$ cat src/rtl/fifo_rd_sequencer_if.sv
// Signal bundle between the FIFO read-side sequencer, the FIFO read port and the downstream consumer.
interface fifo_rd_sequencer_if #(
    parameter int WIDTHR = 4,
    parameter int PACK   = 2,
    parameter int CNTW   = 16
);
    logic                     Enable;
    logic                     Flush;
    logic [WIDTHR-1:0]        FifoQ;
    logic                     FifoEmpty;
    logic                     FifoRdEn;
    logic                     FifoRPReset;
    logic [WIDTHR*PACK-1:0]   OutData;
    logic                     OutValid;
    logic                     OutReady;
    logic                     Busy;
    logic [CNTW-1:0]          BeatCount;

    modport slave (
        input  Enable, Flush, FifoQ, FifoEmpty, OutReady,
        output FifoRdEn, FifoRPReset, OutData, OutValid, Busy, BeatCount
    );

    modport master (
        output Enable, Flush, FifoQ, FifoEmpty, OutReady,
        input  FifoRdEn, FifoRPReset, OutData, OutValid, Busy, BeatCount
    );
endinterface

$ cat src/rtl/fifo_rd_sequencer.sv
// Read-clock-domain controller: drains the FIFO, packs PACK words per output beat and
// owns the read-pointer reset used to flush stale data.
module fifo_rd_sequencer #(
    parameter int WIDTHR = 4,
    parameter int PACK   = 2,
    parameter int CNTW   = 16
) (
    input  logic               Clock,
    input  logic               nReset,
    fifo_rd_sequencer_if.slave bus
);
    localparam int CW = $clog2(PACK + 1);
    localparam int AW = CW + 1;

    typedef enum logic [1:0] {IDLE, RUN, DRAIN, FLUSH} state_t;

    state_t                       state_q, state_d;
    logic [CW-1:0]                asm_cnt_q, asm_cnt_d;
    logic                         inflight_q, inflight_d;
    logic                         fl_cnt_q, fl_cnt_d;
    logic                         rpreset_q, rpreset_d;
    logic [PACK-1:0][WIDTHR-1:0]  asm_data_q, asm_data_d;
    logic [WIDTHR*PACK-1:0]       out_data_q, out_data_d;
    logic                         out_valid_q, out_valid_d;
    logic [CNTW-1:0]              beat_cnt_q, beat_cnt_d;

    logic                         discard;
    logic                         land;
    logic                         out_free;
    logic                         beat_done;
    logic                         rd_en;
    logic [AW-1:0]                asm_fill;
    logic [AW-1:0]                occupancy;

    always_comb begin
        discard   = bus.Flush || (state_q == FLUSH);
        land      = inflight_q && !discard;
        out_free  = !out_valid_q || bus.OutReady;
        asm_fill  = {1'b0, asm_cnt_q} + AW'(land);
        beat_done = !discard && out_free && (asm_fill == AW'(PACK));
        // A beat leaving the assembly this cycle frees every slot, which keeps reads back-to-back.
        occupancy = beat_done ? '0 : ({1'b0, asm_cnt_q} + AW'(inflight_q));
        rd_en     = (state_q == RUN) && !bus.FifoEmpty && !bus.Flush &&
                    (occupancy < AW'(PACK));
    end

    always_comb begin
        asm_data_d = asm_data_q;
        for (int i = 0; i < PACK; i++) begin
            if (land && (asm_cnt_q == CW'(i))) asm_data_d[i] = bus.FifoQ;
        end

        if (discard || beat_done) asm_cnt_d = '0;
        else                      asm_cnt_d = asm_fill[CW-1:0];

        inflight_d  = rd_en;
        out_valid_d = out_valid_q;
        out_data_d  = out_data_q;
        if (out_valid_q && bus.OutReady) out_valid_d = 1'b0;
        if (beat_done) begin
            out_valid_d = 1'b1;
            out_data_d  = asm_data_d;
        end

        beat_cnt_d = beat_cnt_q;
        if (out_valid_q && bus.OutReady && (beat_cnt_q != '1)) beat_cnt_d = beat_cnt_q + 1'b1;
    end

    always_comb begin
        state_d   = state_q;
        fl_cnt_d  = fl_cnt_q;
        rpreset_d = rpreset_q;
        if (bus.Flush) begin
            // Restarts the pointer-reset pulse even when already flushing.
            state_d   = FLUSH;
            fl_cnt_d  = 1'b1;
            rpreset_d = 1'b1;
        end else begin
            unique case (state_q)
                IDLE:  if (bus.Enable) state_d = RUN;
                RUN:   if (!bus.Enable) state_d = DRAIN;
                DRAIN: if (!inflight_q) state_d = IDLE;
                FLUSH: begin
                    if (fl_cnt_q) begin
                        fl_cnt_d = 1'b0;
                    end else begin
                        rpreset_d = 1'b0;
                        state_d   = bus.Enable ? RUN : IDLE;
                    end
                end
                default: state_d = IDLE;
            endcase
        end
    end

    always_ff @(posedge Clock or negedge nReset) begin
        if (!nReset) begin
            state_q     <= IDLE;
            asm_cnt_q   <= '0;
            inflight_q  <= 1'b0;
            fl_cnt_q    <= 1'b0;
            rpreset_q   <= 1'b0;
            out_data_q  <= '0;
            out_valid_q <= 1'b0;
            beat_cnt_q  <= '0;
        end else begin
            state_q     <= state_d;
            asm_cnt_q   <= asm_cnt_d;
            inflight_q  <= inflight_d;
            fl_cnt_q    <= fl_cnt_d;
            rpreset_q   <= rpreset_d;
            out_data_q  <= out_data_d;
            out_valid_q <= out_valid_d;
            beat_cnt_q  <= beat_cnt_d;
        end
    end

    // Assembly slots are qualified by asm_cnt_q, so they need no reset.
    always_ff @(posedge Clock) begin
        asm_data_q <= asm_data_d;
    end

    assign bus.FifoRdEn    = rd_en;
    assign bus.FifoRPReset = rpreset_q;
    assign bus.OutData     = out_data_q;
    assign bus.OutValid    = out_valid_q;
    assign bus.Busy        = (state_q != IDLE) || inflight_q;
    assign bus.BeatCount   = beat_cnt_q;
endmodule
$ cat src/flat_wrapper.sv
// flat-port wrapper written by rule: the top's interface ports become plain ports
module fifo_rd_sequencer_flat 
#(
    parameter int WIDTHR = 4,
    parameter int PACK   = 2,
    parameter int CNTW   = 16
)
  (Clock, nReset, bus_Enable, bus_Flush, bus_FifoQ, bus_FifoEmpty, bus_OutReady, bus_FifoRdEn, bus_FifoRPReset, bus_OutData, bus_OutValid, bus_Busy, bus_BeatCount);
  fifo_rd_sequencer_if #(.WIDTHR(WIDTHR), .PACK(PACK), .CNTW(CNTW)) bus_i ();
  input  logic Clock;
  input  logic nReset;
  input wire logic [$bits(bus_i.Enable)-1:0] bus_Enable;
  input wire logic [$bits(bus_i.Flush)-1:0] bus_Flush;
  input wire logic [$bits(bus_i.FifoQ)-1:0] bus_FifoQ;
  input wire logic [$bits(bus_i.FifoEmpty)-1:0] bus_FifoEmpty;
  input wire logic [$bits(bus_i.OutReady)-1:0] bus_OutReady;
  output wire logic [$bits(bus_i.FifoRdEn)-1:0] bus_FifoRdEn;
  output wire logic [$bits(bus_i.FifoRPReset)-1:0] bus_FifoRPReset;
  output wire logic [$bits(bus_i.OutData)-1:0] bus_OutData;
  output wire logic [$bits(bus_i.OutValid)-1:0] bus_OutValid;
  output wire logic [$bits(bus_i.Busy)-1:0] bus_Busy;
  output wire logic [$bits(bus_i.BeatCount)-1:0] bus_BeatCount;
  assign bus_i.Enable = bus_Enable;
  assign bus_i.Flush = bus_Flush;
  assign bus_i.FifoQ = bus_FifoQ;
  assign bus_i.FifoEmpty = bus_FifoEmpty;
  assign bus_i.OutReady = bus_OutReady;
  assign bus_FifoRdEn = bus_i.FifoRdEn;
  assign bus_FifoRPReset = bus_i.FifoRPReset;
  assign bus_OutData = bus_i.OutData;
  assign bus_OutValid = bus_i.OutValid;
  assign bus_Busy = bus_i.Busy;
  assign bus_BeatCount = bus_i.BeatCount;
  fifo_rd_sequencer #(.WIDTHR(WIDTHR), .PACK(PACK), .CNTW(CNTW)) u_core (.Clock(Clock), .nReset(nReset), .bus(bus_i));
endmodule
$ cat config.mk
export PLATFORM = asap7
export DESIGN_NAME = fifo_rd_sequencer_flat
export DESIGN_NICKNAME = d
export VERILOG_FILES = /design/src/rtl/fifo_rd_sequencer_if.sv /design/src/rtl/fifo_rd_sequencer.sv /design/src/flat_wrapper.sv
export SDC_FILE = /design/constraint.sdc
export NUM_CORES = 1
export LEC_CHECK = 0
export BUFFER_PORTS_ARGS = -buffer_cell BUFx2_ASAP7_75t_R
export CAP_MARGIN = 15
export CELL_PAD_IN_SITES_DETAIL_PLACEMENT = 0
export CELL_PAD_IN_SITES_GLOBAL_PLACEMENT = 1
export CORE_MARGIN = 3
export CORE_UTILIZATION = 31
export CORNER = TC
export DETAILED_ROUTE_END_ITERATION = 7
export GPL_TIMING_DRIVEN = 0
export PLACE_DENSITY_LB_ADDON = 0.1
export SYNTH_ARGS = -nofsm -noshare
export SYNTH_HDL_FRONTEND = slang
export SYNTH_SLANG_ARGS = --single-unit
$ cat constraint.sdc
# times in ps, capacitances in fF
create_clock -name Clock -period 600 [get_ports Clock]
set_clock_uncertainty 20 [all_clocks]
set_input_delay 120 -clock Clock [delete_from_list [all_inputs] [get_ports Clock]]
set_output_delay 120 -clock Clock [all_outputs]
set_load 1 [all_outputs]
==> summary.txt, run 1 <==
STATUS
--------------------------------------------------------------------------------
Run status                                                          finished, final reports clean

TIMING
--------------------------------------------------------------------------------
Highest clock rate                                                     2.003 GHz
Final min period                                                        499.2 ps
Final setup viols                                                              0
Part of the cycle the worst path needs                                    0.8320
Setup repair after global routing missed its margin                           no
Max-slew violation total from the final report                                 0
Rel. slew slack                                                           0.5533
Final Hold Violating Endpoints                                                 0
Final-layout setup total negative slack                                     0 ps
Transition at the pin with the smallest max-transition slack            142.9 ps

ROUTING
--------------------------------------------------------------------------------
Sum of routed wire length over all layers                                 551 um
Antenna Nets Post-Route                                                        0
Ratio of routed vias to standard cells                                     5.380
Drt pass-1 iters                                                               3
Drc violations                                                                 0
Vias post-DR                                                                1770
Number of DRC markers after the initial detailed-route iteration              61
Routed wire length per instance                                         1.675 um

WORST HOLD PATH
--------------------------------------------------------------------------------
Worst Min Path Start                                                u_core.fl_cnt_q
Worst Hold Class                                                      reg -> reg
Worst hold path cell count                                                     1
Hold Path Sink                                                      u_core.fl_cnt_q

POWER
--------------------------------------------------------------------------------
Leakage power total                                                     27.17 nW
Pwr Density                                                          4622 mW/mm2
Worst vdd ir                                                          0.001100 V

SYNTHESIS
--------------------------------------------------------------------------------
Synthesized area per cell                                             0.1468 um2
Cell area after technology mapping                                     27.45 um2
Yosys warns                                                                    1
Post-Syn Instances                                                           187
Number of different library cells in the post-synthesis netlist               25
Flop and latch count out of synthesis                                         40
Share of synthesized area occupied by flip-flops and latches              0.5268

CTS
--------------------------------------------------------------------------------
CTS sink count                                                                40
# H-tree levels                                                                2
Insertion delay to the later sink of the worst-skew pair                   55 ps
PostCTS Resize Cnt                                                             0
Quantity of hold-fixing buffers added after cts                                0
Post-CTS setup buffers                                                         0
Maximum number of buffers from clock root to sink                              2
Number of clock buffers inserted by TritonCTS                                  5
TritonCTS clock tree                                                        done
Root buffer cell                                                           BUFx2
Clock-pin transition on the worst setup and hold timing paths              38 ps

GRT
--------------------------------------------------------------------------------
Maximum number of pins on one net before global-route repair                  33
Number of global-route vias before repair                                   1687
Grt peak-use layer                                                            M2
Global-route track usage on M3                                           0.05320
GR Layer Usage M2                                                        0.06008
Wire length of the first global-routing pass                              877 um
GR Util All Layers                                                       0.02867
M4 track utilization from global routing                                 0.01794
Leftover overflow at the end of global routing                                 0

PLACE
--------------------------------------------------------------------------------
Port Buffer Count                                                             37
HPWL after DPL                                                          422.5 um
Final RePlAce weighted congestion                                         0.5023
Post-DP Area                                                           33.43 um2

FLOORPLAN
--------------------------------------------------------------------------------
Boundary Pins                                                                 38
# rows                                                                        33
Die outline area                                                       237.5 um2
Die Wd                                                                  15.41 um
Die Height                                                              15.41 um
Initial core utilization                                                  0.3298
Core box area                                                          83.24 um2

CRITICAL PATH
--------------------------------------------------------------------------------
Cell depth of the worst flop-to-flop path                                      5
Startpoint of the most critical setup path                          u_core.state_q[0]
CP max stage cell                                                    DFFASRHQNx1
Slack of the worst reg-to-reg path                                        258 ps
Startpoint class of the critical path                                  flip-flop
Critical Path End Type                                                output pin
Data arrival time of the worst path                                       359 ps
Critical register-to-register path startpoint                       u_core.bus.BeatCount[2]
Most frequent cell on the critical path                                    BUFx2
Largest stage delay on the critical path                                   61 ps
Worst endpoint required time                                              460 ps
Reg2Reg Capture Point                                               u_core.bus.BeatCount[13]
Highest net fanout along the worst path                                       10
CP cell instances                                                   BUFx2 -> NOR2x1 -> OR3x1 -> AO21x1 -> BUFx2 -> BUFx2 -> AOI21x1 -> BUFx2
CP Class                                                              reg -> out

FINISH
--------------------------------------------------------------------------------
N_diodes                                                                       0
Fill cell total of the finished layout                                       464
Layout-stage area growth over the synthesis result                        25.70%
Core utilization of the finished layout                                   0.4146
Post-route standard cell area excluding fillers                        34.51 um2
Commonest non-fill, non-tap cell in the layout                             BUFx2
Nets                                                                         272
Fraction of final layout cells with drive strength greater than 1         0.3422
Commonest non-fill, non-tap cells in the layout                     BUFx2, INVx1, DFFASRHQNx1, TIEHIx1, NAND2x1

JOB
--------------------------------------------------------------------------------
Number of max-capacitance violations reported                                  0

## worst max-delay path: cells and delay by family, from the launching register on
kind | cells | cell delay, ps
buf+inv | 4 | 132
simple gates | 2 | 67
flops | 1 | 61
compound gates | 2 | 42
## how the worst max path moves through the flow
stage / end / slack, ps
2_1_floorplan: bus_FifoRdEn / 193
6_report: bus_FifoRdEn / 101
3_3_place_gp: bus_FifoRdEn / 130
3_5_place_dp: bus_FifoRdEn / 129
4_1_cts: bus_FifoRdEn / 95
5_1_grt: bus_FifoRdEn / 82
## metrics by stage
step                hold slack (ps)  worst slack (ps)  cells  power, mW
detailed placement            41.34             129.2    321     0.1022
global route                  41.90             81.87    329     0.1649
floorplan                     38.16             193.1    218    0.09565
finish                        38.85             100.8    329     0.1595
global placement              41.44             129.8    321     0.1020
CTS                           39.17             94.59    329     0.1611
## logic make-up after synthesis
group | synth area share
xor gates and xnor gates | 0.07116
other | 0.001593
buffers and inverters | 0.06851
AOI/OAI and AO/OA | 0.1136
and+or+nand+nor | 0.2183
DFF | 0.5268
## sequential cells by signal (all words and copies together) (netlist names)
| name | flops |
|---|---|
| u_core.bus.BeatCount | 16 |
| u_core.bus.OutValid | 1 |
| u_core.state_q | 2 |
| u_core.bus.OutData | 8 |
| u_core.asm_data_q | 8 |
| u_core.asm_cnt_q | 2 |
| u_core.fl_cnt_q | 1 |
| u_core.bus.FifoRPReset | 1 |
| u_core.inflight_q | 1 |
## synthesized netlist by cell type, drive strengths merged
cell type / count / share of area
OA211: 1 / 0.0042
OR2: 2 / 0.0064
BUF: 6 / 0.016
XOR2: 1 / 0.0058
NOR3: 1 / 0.0058
OAI21: 3 / 0.013
NOR2: 5 / 0.016
AND3: 2 / 0.0064
OR3: 11 / 0.036
AND2: 4 / 0.013
XNOR2: 11 / 0.065
AND4: 1 / 0.0037
OR4: 9 / 0.035
AOI21: 1 / 0.0042
NAND2: 25 / 0.080
INV: 33 / 0.053
OA21: 18 / 0.067
AO21: 8 / 0.025
DFFHQN: 8 / 0.085
DFFASRHQN: 32 / 0.44
OR5: 4 / 0.017
TIEHI: 1 / 0.0016
## layer usage
layer | wire, um | vias up
M2 | 218 | 959
M7 | 0 | -
M6 | 0 | 0
M1 | - | 713
M3 | 256 | 71
M4 | 51 | 27
M5 | 24 | 0
## layout make-up
| cell class | instances | area (um2) | area share |
|---|---|---|---|
| sequential | 40 | 14.46 | 0.4191 |
| multi-input combinational | 107 | 11.07 | 0.3207 |
| timing repair buffer | 37 | 2.697 | 0.07816 |
| tap | 66 | 1.925 | 0.05577 |
| inverter | 33 | 1.443 | 0.04183 |
| tie | 32 | 1.400 | 0.04056 |
| clock buffer | 7 | 1.006 | 0.02915 |
| buffer | 6 | 0.4374 | 0.01267 |
| clock inverter | 1 | 0.07290 | 0.002112 |
## power breakdown
group	internal (mW)	switching (mW)
clock	0.0326	0.0276
sequential	0.0715	0.00375
combinational	0.0117	0.0123
total	0.116	0.0436
Power figures use the tool's default switching activity.
==> run 2: changes to the inputs <==
ABC_AREA = 1   (was default)
clock period = 490 ps   (was 600 ps; I/O delays follow)
==> summary.txt, run 2 <==
CTS
--------------------------------------------------------------------------------
Number of clock buffers inserted by TritonCTS                                  5
# H-tree levels                                                                2
Root buffer cell                                                           BUFx2
PostCTS Resize Cnt                                                             0
Insertion delay to the later sink of the worst-skew pair                   54 ps
Post-CTS setup buffers                                                         0
TritonCTS clock tree                                                        done
Maximum number of buffers from clock root to sink                              2
Clock-pin transition on the worst setup and hold timing paths              37 ps
CTS sink count                                                                40
Quantity of hold-fixing buffers added after cts                                0

SYNTHESIS
--------------------------------------------------------------------------------
Cell area after technology mapping                                     34.54 um2
Cell type contributing the most total cell area after synthesis      DFFASRHQNx1
Primary flip-flop cell chosen by synthesis mapping                   DFFASRHQNx1
Number of different library cells in the post-synthesis netlist               30
Post-Syn Instances                                                           240
Yosys warns                                                                    1
Synthesized area per cell                                             0.1439 um2
Most instantiated library cell after synthesis                             INVx1
Most numerous cell types in the synthesized netlist                 INVx1, DFFASRHQNx1, AOI21x1, NOR2x1, NOR2x2
Fraction of synthesized cell area taken by the top area cell type         0.3512
Cell types occupying the most area after synthesis                  DFFASRHQNx1, NOR2x2, DFFHQNx1, AOI21x1, INVx1
Share of synthesized area occupied by flip-flops and latches              0.4187
Flop and latch count out of synthesis                                         40
Share of synthesized registers carrying an async set or reset             0.8000

ROUTING
--------------------------------------------------------------------------------
Sum of routed wire length over all layers                                 665 um
Drc violations                                                                 0
Drt pass-1 iters                                                               3
Ratio of routed vias to standard cells                                     5.469
Number of DRC markers after the initial detailed-route iteration              50
Antenna Nets Post-Route                                                        0
Vias post-DR                                                                2144
Routed wire length per instance                                         1.696 um

FLOORPLAN
--------------------------------------------------------------------------------
Die Wd                                                                  16.56 um
# rows                                                                        38
Boundary Pins                                                                 38
Initial core utilization                                                  0.3197
Die outline area                                                       274.1 um2
Core box area                                                          108.0 um2
Die Height                                                              16.56 um

WORST HOLD PATH
--------------------------------------------------------------------------------
Worst hold path cell count                                                     2
Worst Hold Class                                                       in -> reg

CRITICAL PATH
--------------------------------------------------------------------------------
CP Class                                                              reg -> out
Worst endpoint required time                                              372 ps
Critical Path End Type                                                output pin
Cell depth of the worst flop-to-flop path                                      8
Highest net fanout along the worst path                                       10
Data arrival time of the worst path                                       331 ps
Startpoint class of the critical path                                  flip-flop

GRT
--------------------------------------------------------------------------------
Number of global-route vias before repair                                   2106
Wire length of the first global-routing pass                            1.088 mm
GR Util All Layers                                                       0.03030
Maximum number of pins on one net before global-route repair                  33
Leftover overflow at the end of global routing                                 0

FINISH
--------------------------------------------------------------------------------
Layout-stage area growth over the synthesis result                        19.97%
Commonest non-fill, non-tap cell in the layout                             BUFx2
Fill cell total of the finished layout                                       576
Nets                                                                         325
Max FFs per register                                                          16
N_diodes                                                                       0
Fraction of final layout cells with drive strength greater than 1         0.3228
Commonest non-fill, non-tap cells in the layout                     BUFx2, INVx1, DFFASRHQNx1, TIEHIx1, AOI21x1

POWER
--------------------------------------------------------------------------------
Final Power                                                             175.9 uW
Leakage power total                                                     32.86 nW
Pwr Density                                                          4244 mW/mm2
Worst vdd ir                                                          0.001227 V

TIMING
--------------------------------------------------------------------------------
Final setup viols                                                              0
Part of the cycle the worst path needs                                    0.9169
Highest clock rate                                                     2.226 GHz
Final critical-path setup slack                                         40.70 ps
Rel. slew slack                                                           0.5403
Final-layout setup total negative slack                                     0 ps
Max-slew violation total from the final report                                 0
Final min period                                                        449.3 ps
Setup repair after global routing missed its margin                           no
Transition at the pin with the smallest max-transition slack            147.1 ps
Final Hold Violating Endpoints                                                 0

STATUS
--------------------------------------------------------------------------------
Run status                                                          finished, final reports clean

JOB
--------------------------------------------------------------------------------
Number of max-capacitance violations reported                                  0

PLACE
--------------------------------------------------------------------------------
HPWL after DPL                                                          534.4 um
Final RePlAce weighted congestion                                         0.4972
Post-placement worst setup slack                                        65.67 ps
Port Buffer Count                                                             37

## run 2: changes by cell type in the layout (fill, tap and decap cells not counted), moves of 6 or more
| cell | before | now |
|---|---|---|
| OAI21x1 | 3 | 10 |
| XOR2x2 | 1 | 7 |
| AOI21x1 | 1 | 20 |
| NAND2x2 | 0 | 12 |
| XNOR2x2 | 9 | 0 |
| NAND2x1 | 25 | 17 |
| NOR2x1 | 5 | 18 |
| OA21x2 | 18 | 0 |
| INVx1 | 33 | 40 |
| NOR2x2 | 0 | 18 |
## run 2: power by group
| group | total, mW | switching [mW] | internal (mW) |
|---|---|---|---|
| Clock | 0.0491 | 0.0311 | 0.0181 |
| Combinational | 0.0394 | 0.0227 | 0.0167 |
| Sequential | 0.0873 | 0.00515 | 0.0821 |
## run 2: worst max-delay path: stages, from the launching register on
cell         delay (ps)
DFFASRHQNx1          83
OAI21x1              48
NOR2x2               28
INVx2                15
NAND2x2              16
NAND3x2              21
BUFx12f              28
AOI21x1              13
BUFx2                22
## run 2: layer usage
layer / global-route usage / wire length, um
M6: 0 / 0
M3: 0.05897 / 315
M7: 0 / 0
M2: 0.06136 / 263
M5: 0.01105 / 29
M4: 0.01633 / 57
## run 2: metrics by stage
step	cell area (um2)	std cells	hold slack (ps)	util
3_3_place_gp	40.81	384	40.34	0.3777
3_5_place_dp	40.81	384	40.58	0.3777
4_1_cts	41.44	392	23.53	0.3835
2_1_floorplan	35.90	271	37.15	-
6_report	41.44	392	27.18	0.3835
5_1_grt	41.44	392	20.46	0.3835
## run 2: worst paths after layout
kind	slack, ps	from	end
worst max-delay path	41	u_core.state_q[1]	bus_FifoRdEn
worst min-delay path	27	bus_Enable	u_core.state_q[1]
worst max register to register	185	u_core.state_q[1]	u_core.bus.OutData[0]
worst min register to register	37	u_core.fl_cnt_q	u_core.fl_cnt_q
max in group asynchronous	373	nReset	u_core.bus.BeatCount[7]
min in group asynchronous	44	nReset	u_core.bus.BeatCount[15]
## run 2: final cells by class
cell class | instances | area (um2) | area share
multi-input combinational | 149 | 17.23 | 0.4159
sequential | 40 | 14.46 | 0.3491
timing repair buffer | 37 | 2.697 | 0.06509
tap | 76 | 2.216 | 0.05348
inverter | 45 | 2.085 | 0.05032
tie | 32 | 1.400 | 0.03378
buffer | 5 | 0.7144 | 0.01724
clock buffer | 8 | 0.6269 | 0.01513
## run 2: logic make-up after synthesis
logic type / synth area share
AOI/OAI and AO/OA: 0.1317
other: 0.001266
xor gates and xnor gates: 0.04263
buffers and inverters: 0.08105
and+or+nand+nor: 0.3246
DFF: 0.4187
==> run 3: changes to the inputs <==
ABC_AREA = default   (was 1)
==> summary.txt, run 3 (synthesis gave the netlist of run 1 again) <==
CTS
--------------------------------------------------------------------------------
Insertion delay to the later sink of the worst-skew pair                   54 ps
Maximum number of buffers from clock root to sink                              2
PostCTS Resize Cnt                                                             0
# H-tree levels                                                                2
Number of clock buffers inserted by TritonCTS                                  5
Post-CTS setup buffers                                                         0
CTS sink count                                                                40
Quantity of hold-fixing buffers added after cts                                0
Clock-pin transition on the worst setup and hold timing paths              38 ps
TritonCTS clock tree                                                        done
Root buffer cell                                                           BUFx2

FINISH
--------------------------------------------------------------------------------
Layout-stage area growth over the synthesis result                        25.44%
Post-route insts no fill                                                     328
Fill cell total of the finished layout                                       464
N_diodes                                                                       0
Nets                                                                         271
Commonest non-fill, non-tap cell in the layout                             BUFx2
Commonest non-fill, non-tap cells in the layout                     BUFx2, INVx1, DFFASRHQNx1, TIEHIx1, NAND2x1
Max FFs per register                                                          16
Fraction of final layout cells with drive strength greater than 1         0.3397

ROUTING
--------------------------------------------------------------------------------
Ratio of routed vias to standard cells                                     5.369
Routed wire length per instance                                         1.640 um
Sum of routed wire length over all layers                                 538 um
Vias post-DR                                                                1761
Drc violations                                                                 0
Number of DRC markers after the initial detailed-route iteration              62
Drt pass-1 iters                                                               3
Antenna Nets Post-Route                                                        0

PLACE
--------------------------------------------------------------------------------
Number of cells after detailed placement                                     321
Final RePlAce weighted congestion                                         0.5023
Port Buffer Count                                                             37
HPWL after DPL                                                          422.5 um

GRT
--------------------------------------------------------------------------------
GR Util All Layers                                                       0.02867
Wire length of the first global-routing pass                              877 um
Number of global-route vias before repair                                   1687
Leftover overflow at the end of global routing                                 0
Maximum number of pins on one net before global-route repair                  33

TIMING
--------------------------------------------------------------------------------
Rel. slew slack                                                           0.5537
Highest clock rate                                                     2.222 GHz
Max-slew violation total from the final report                                 0
Part of the cycle the worst path needs                                    0.9184
Setup repair after global routing missed its margin                           no
Final min period                                                        450.0 ps
Final-layout setup total negative slack                                     0 ps
Transition at the pin with the smallest max-transition slack            142.8 ps
Final setup viols                                                              0
Final Hold Violating Endpoints                                                 0

FLOORPLAN
--------------------------------------------------------------------------------
Initial core utilization                                                  0.3298
Die outline area                                                       237.5 um2
Die Wd                                                                  15.41 um
Core box area                                                          83.24 um2
# rows                                                                        33
Boundary Pins                                                                 38
Die Height                                                              15.41 um

WORST HOLD PATH
--------------------------------------------------------------------------------
Worst Hold Class                                                      reg -> reg
Worst hold path cell count                                                     1

STATUS
--------------------------------------------------------------------------------
Run status                                                          finished, final reports clean

CRITICAL PATH
--------------------------------------------------------------------------------
Family with the most delay on the worst path                        buffers and inverters
Bufs and invs on worst path                                                    3
Critical Path End Type                                                output pin
Largest stage delay on the critical path                                   61 ps
Startpoint class of the critical path                                  flip-flop
CP max stage cell                                                    DFFASRHQNx1
CP cell instances                                                   BUFx2 -> NOR2x1 -> OR3x1 -> AO21x1 -> BUFx2 -> AOI21x1 -> BUFx2
Most frequent cell on the critical path                                    BUFx2
Worst endpoint required time                                              372 ps
Highest net fanout along the worst path                                       18
CP Class                                                              reg -> out
Data arrival time of the worst path                                       332 ps
Cell depth of the worst setup path                                             7
Cell depth of the worst flop-to-flop path                                      5

POWER
--------------------------------------------------------------------------------
Worst vdd ir                                                          0.001345 V
Pwr Density                                                          5664 mW/mm2
Leakage power total                                                     27.03 nW

JOB
--------------------------------------------------------------------------------
Number of max-capacitance violations reported                                  0

-- run 3: cell types whose count changed in the layout (fill, tap and decap cells not counted), moves of 4 or more --
cell	change
OAI21x1	-7
OR5x1	+4
NAND2x2	-12
OR3x1	+5
XOR2x2	-6
NAND2x1	+8
OA21x2	+18
XNOR2x2	+9
INVx1	-7
AOI21x1	-19
NOR2x1	-13
AO21x1	-4
NOR2x2	-18
-- run 3: metrics by stage --
| stage | instance area, um2 | hold slack, ps | setup WS (ps) | power, mW | util |
|---|---|---|---|---|---|
| finish | 34.44 | 38.85 | 39.98 | 0.1951 | 0.4137 |
| global route | 34.44 | 35.55 | 15.88 | 0.2019 | 0.4137 |
| CTS | 34.51 | 38.74 | 6.586 | 0.1973 | 0.4146 |
| detailed placement | 33.43 | 41.34 | 63.23 | 0.1251 | 0.4016 |
| global placement | 33.43 | 41.44 | 63.77 | 0.1249 | 0.4016 |
| floorplan | 28.81 | 38.16 | 122.8 | 0.1171 | - |
-- run 3: worst paths after layout --
check | from | endpoint | slack (ps)
min in group asynchronous | nReset | u_core.bus.BeatCount[13] | 42
max in group asynchronous | nReset | u_core.inflight_q | 375
worst min register to register | u_core.fl_cnt_q | u_core.fl_cnt_q | 39
worst max register to register | u_core.bus.BeatCount[2] | u_core.bus.BeatCount[13] | 147
worst min-delay path | u_core.fl_cnt_q | u_core.fl_cnt_q | 39
worst max-delay path | u_core.state_q[0] | bus_FifoRdEn | 40
-- run 3: routing by layer --
layer	GRT usage	vias up	wire length, um	share of wire
M1	-	711	-	-
M2	0.06008	950	213	0.40
M3	0.05320	73	249	0.46
M4	0.01794	27	51	0.095
M5	0.009189	0	24	0.045
M6	0	0	0	0
M7	0	-	0	0
-- run 3: final cells by class --
type | instances | area [um2] | area share
plain buffers | 5 | 0.3645 | 0.01058
clock buffers | 7 | 1.006 | 0.02921
clock inverters | 1 | 0.07290 | 0.002117
inverters | 33 | 1.443 | 0.04191
multi-input cells | 107 | 11.07 | 0.3213
flip-flops and latches | 40 | 14.46 | 0.4200
well taps | 66 | 1.925 | 0.05588
tie cells | 32 | 1.400 | 0.04064
repair buffers | 37 | 2.697 | 0.07832
-- run 3: power breakdown --
group          switching [mW]  total, mW  internal, mW
clock network          0.0335     0.0735        0.0400
logic                  0.0150     0.0294        0.0143
registers             0.00459     0.0922        0.0876
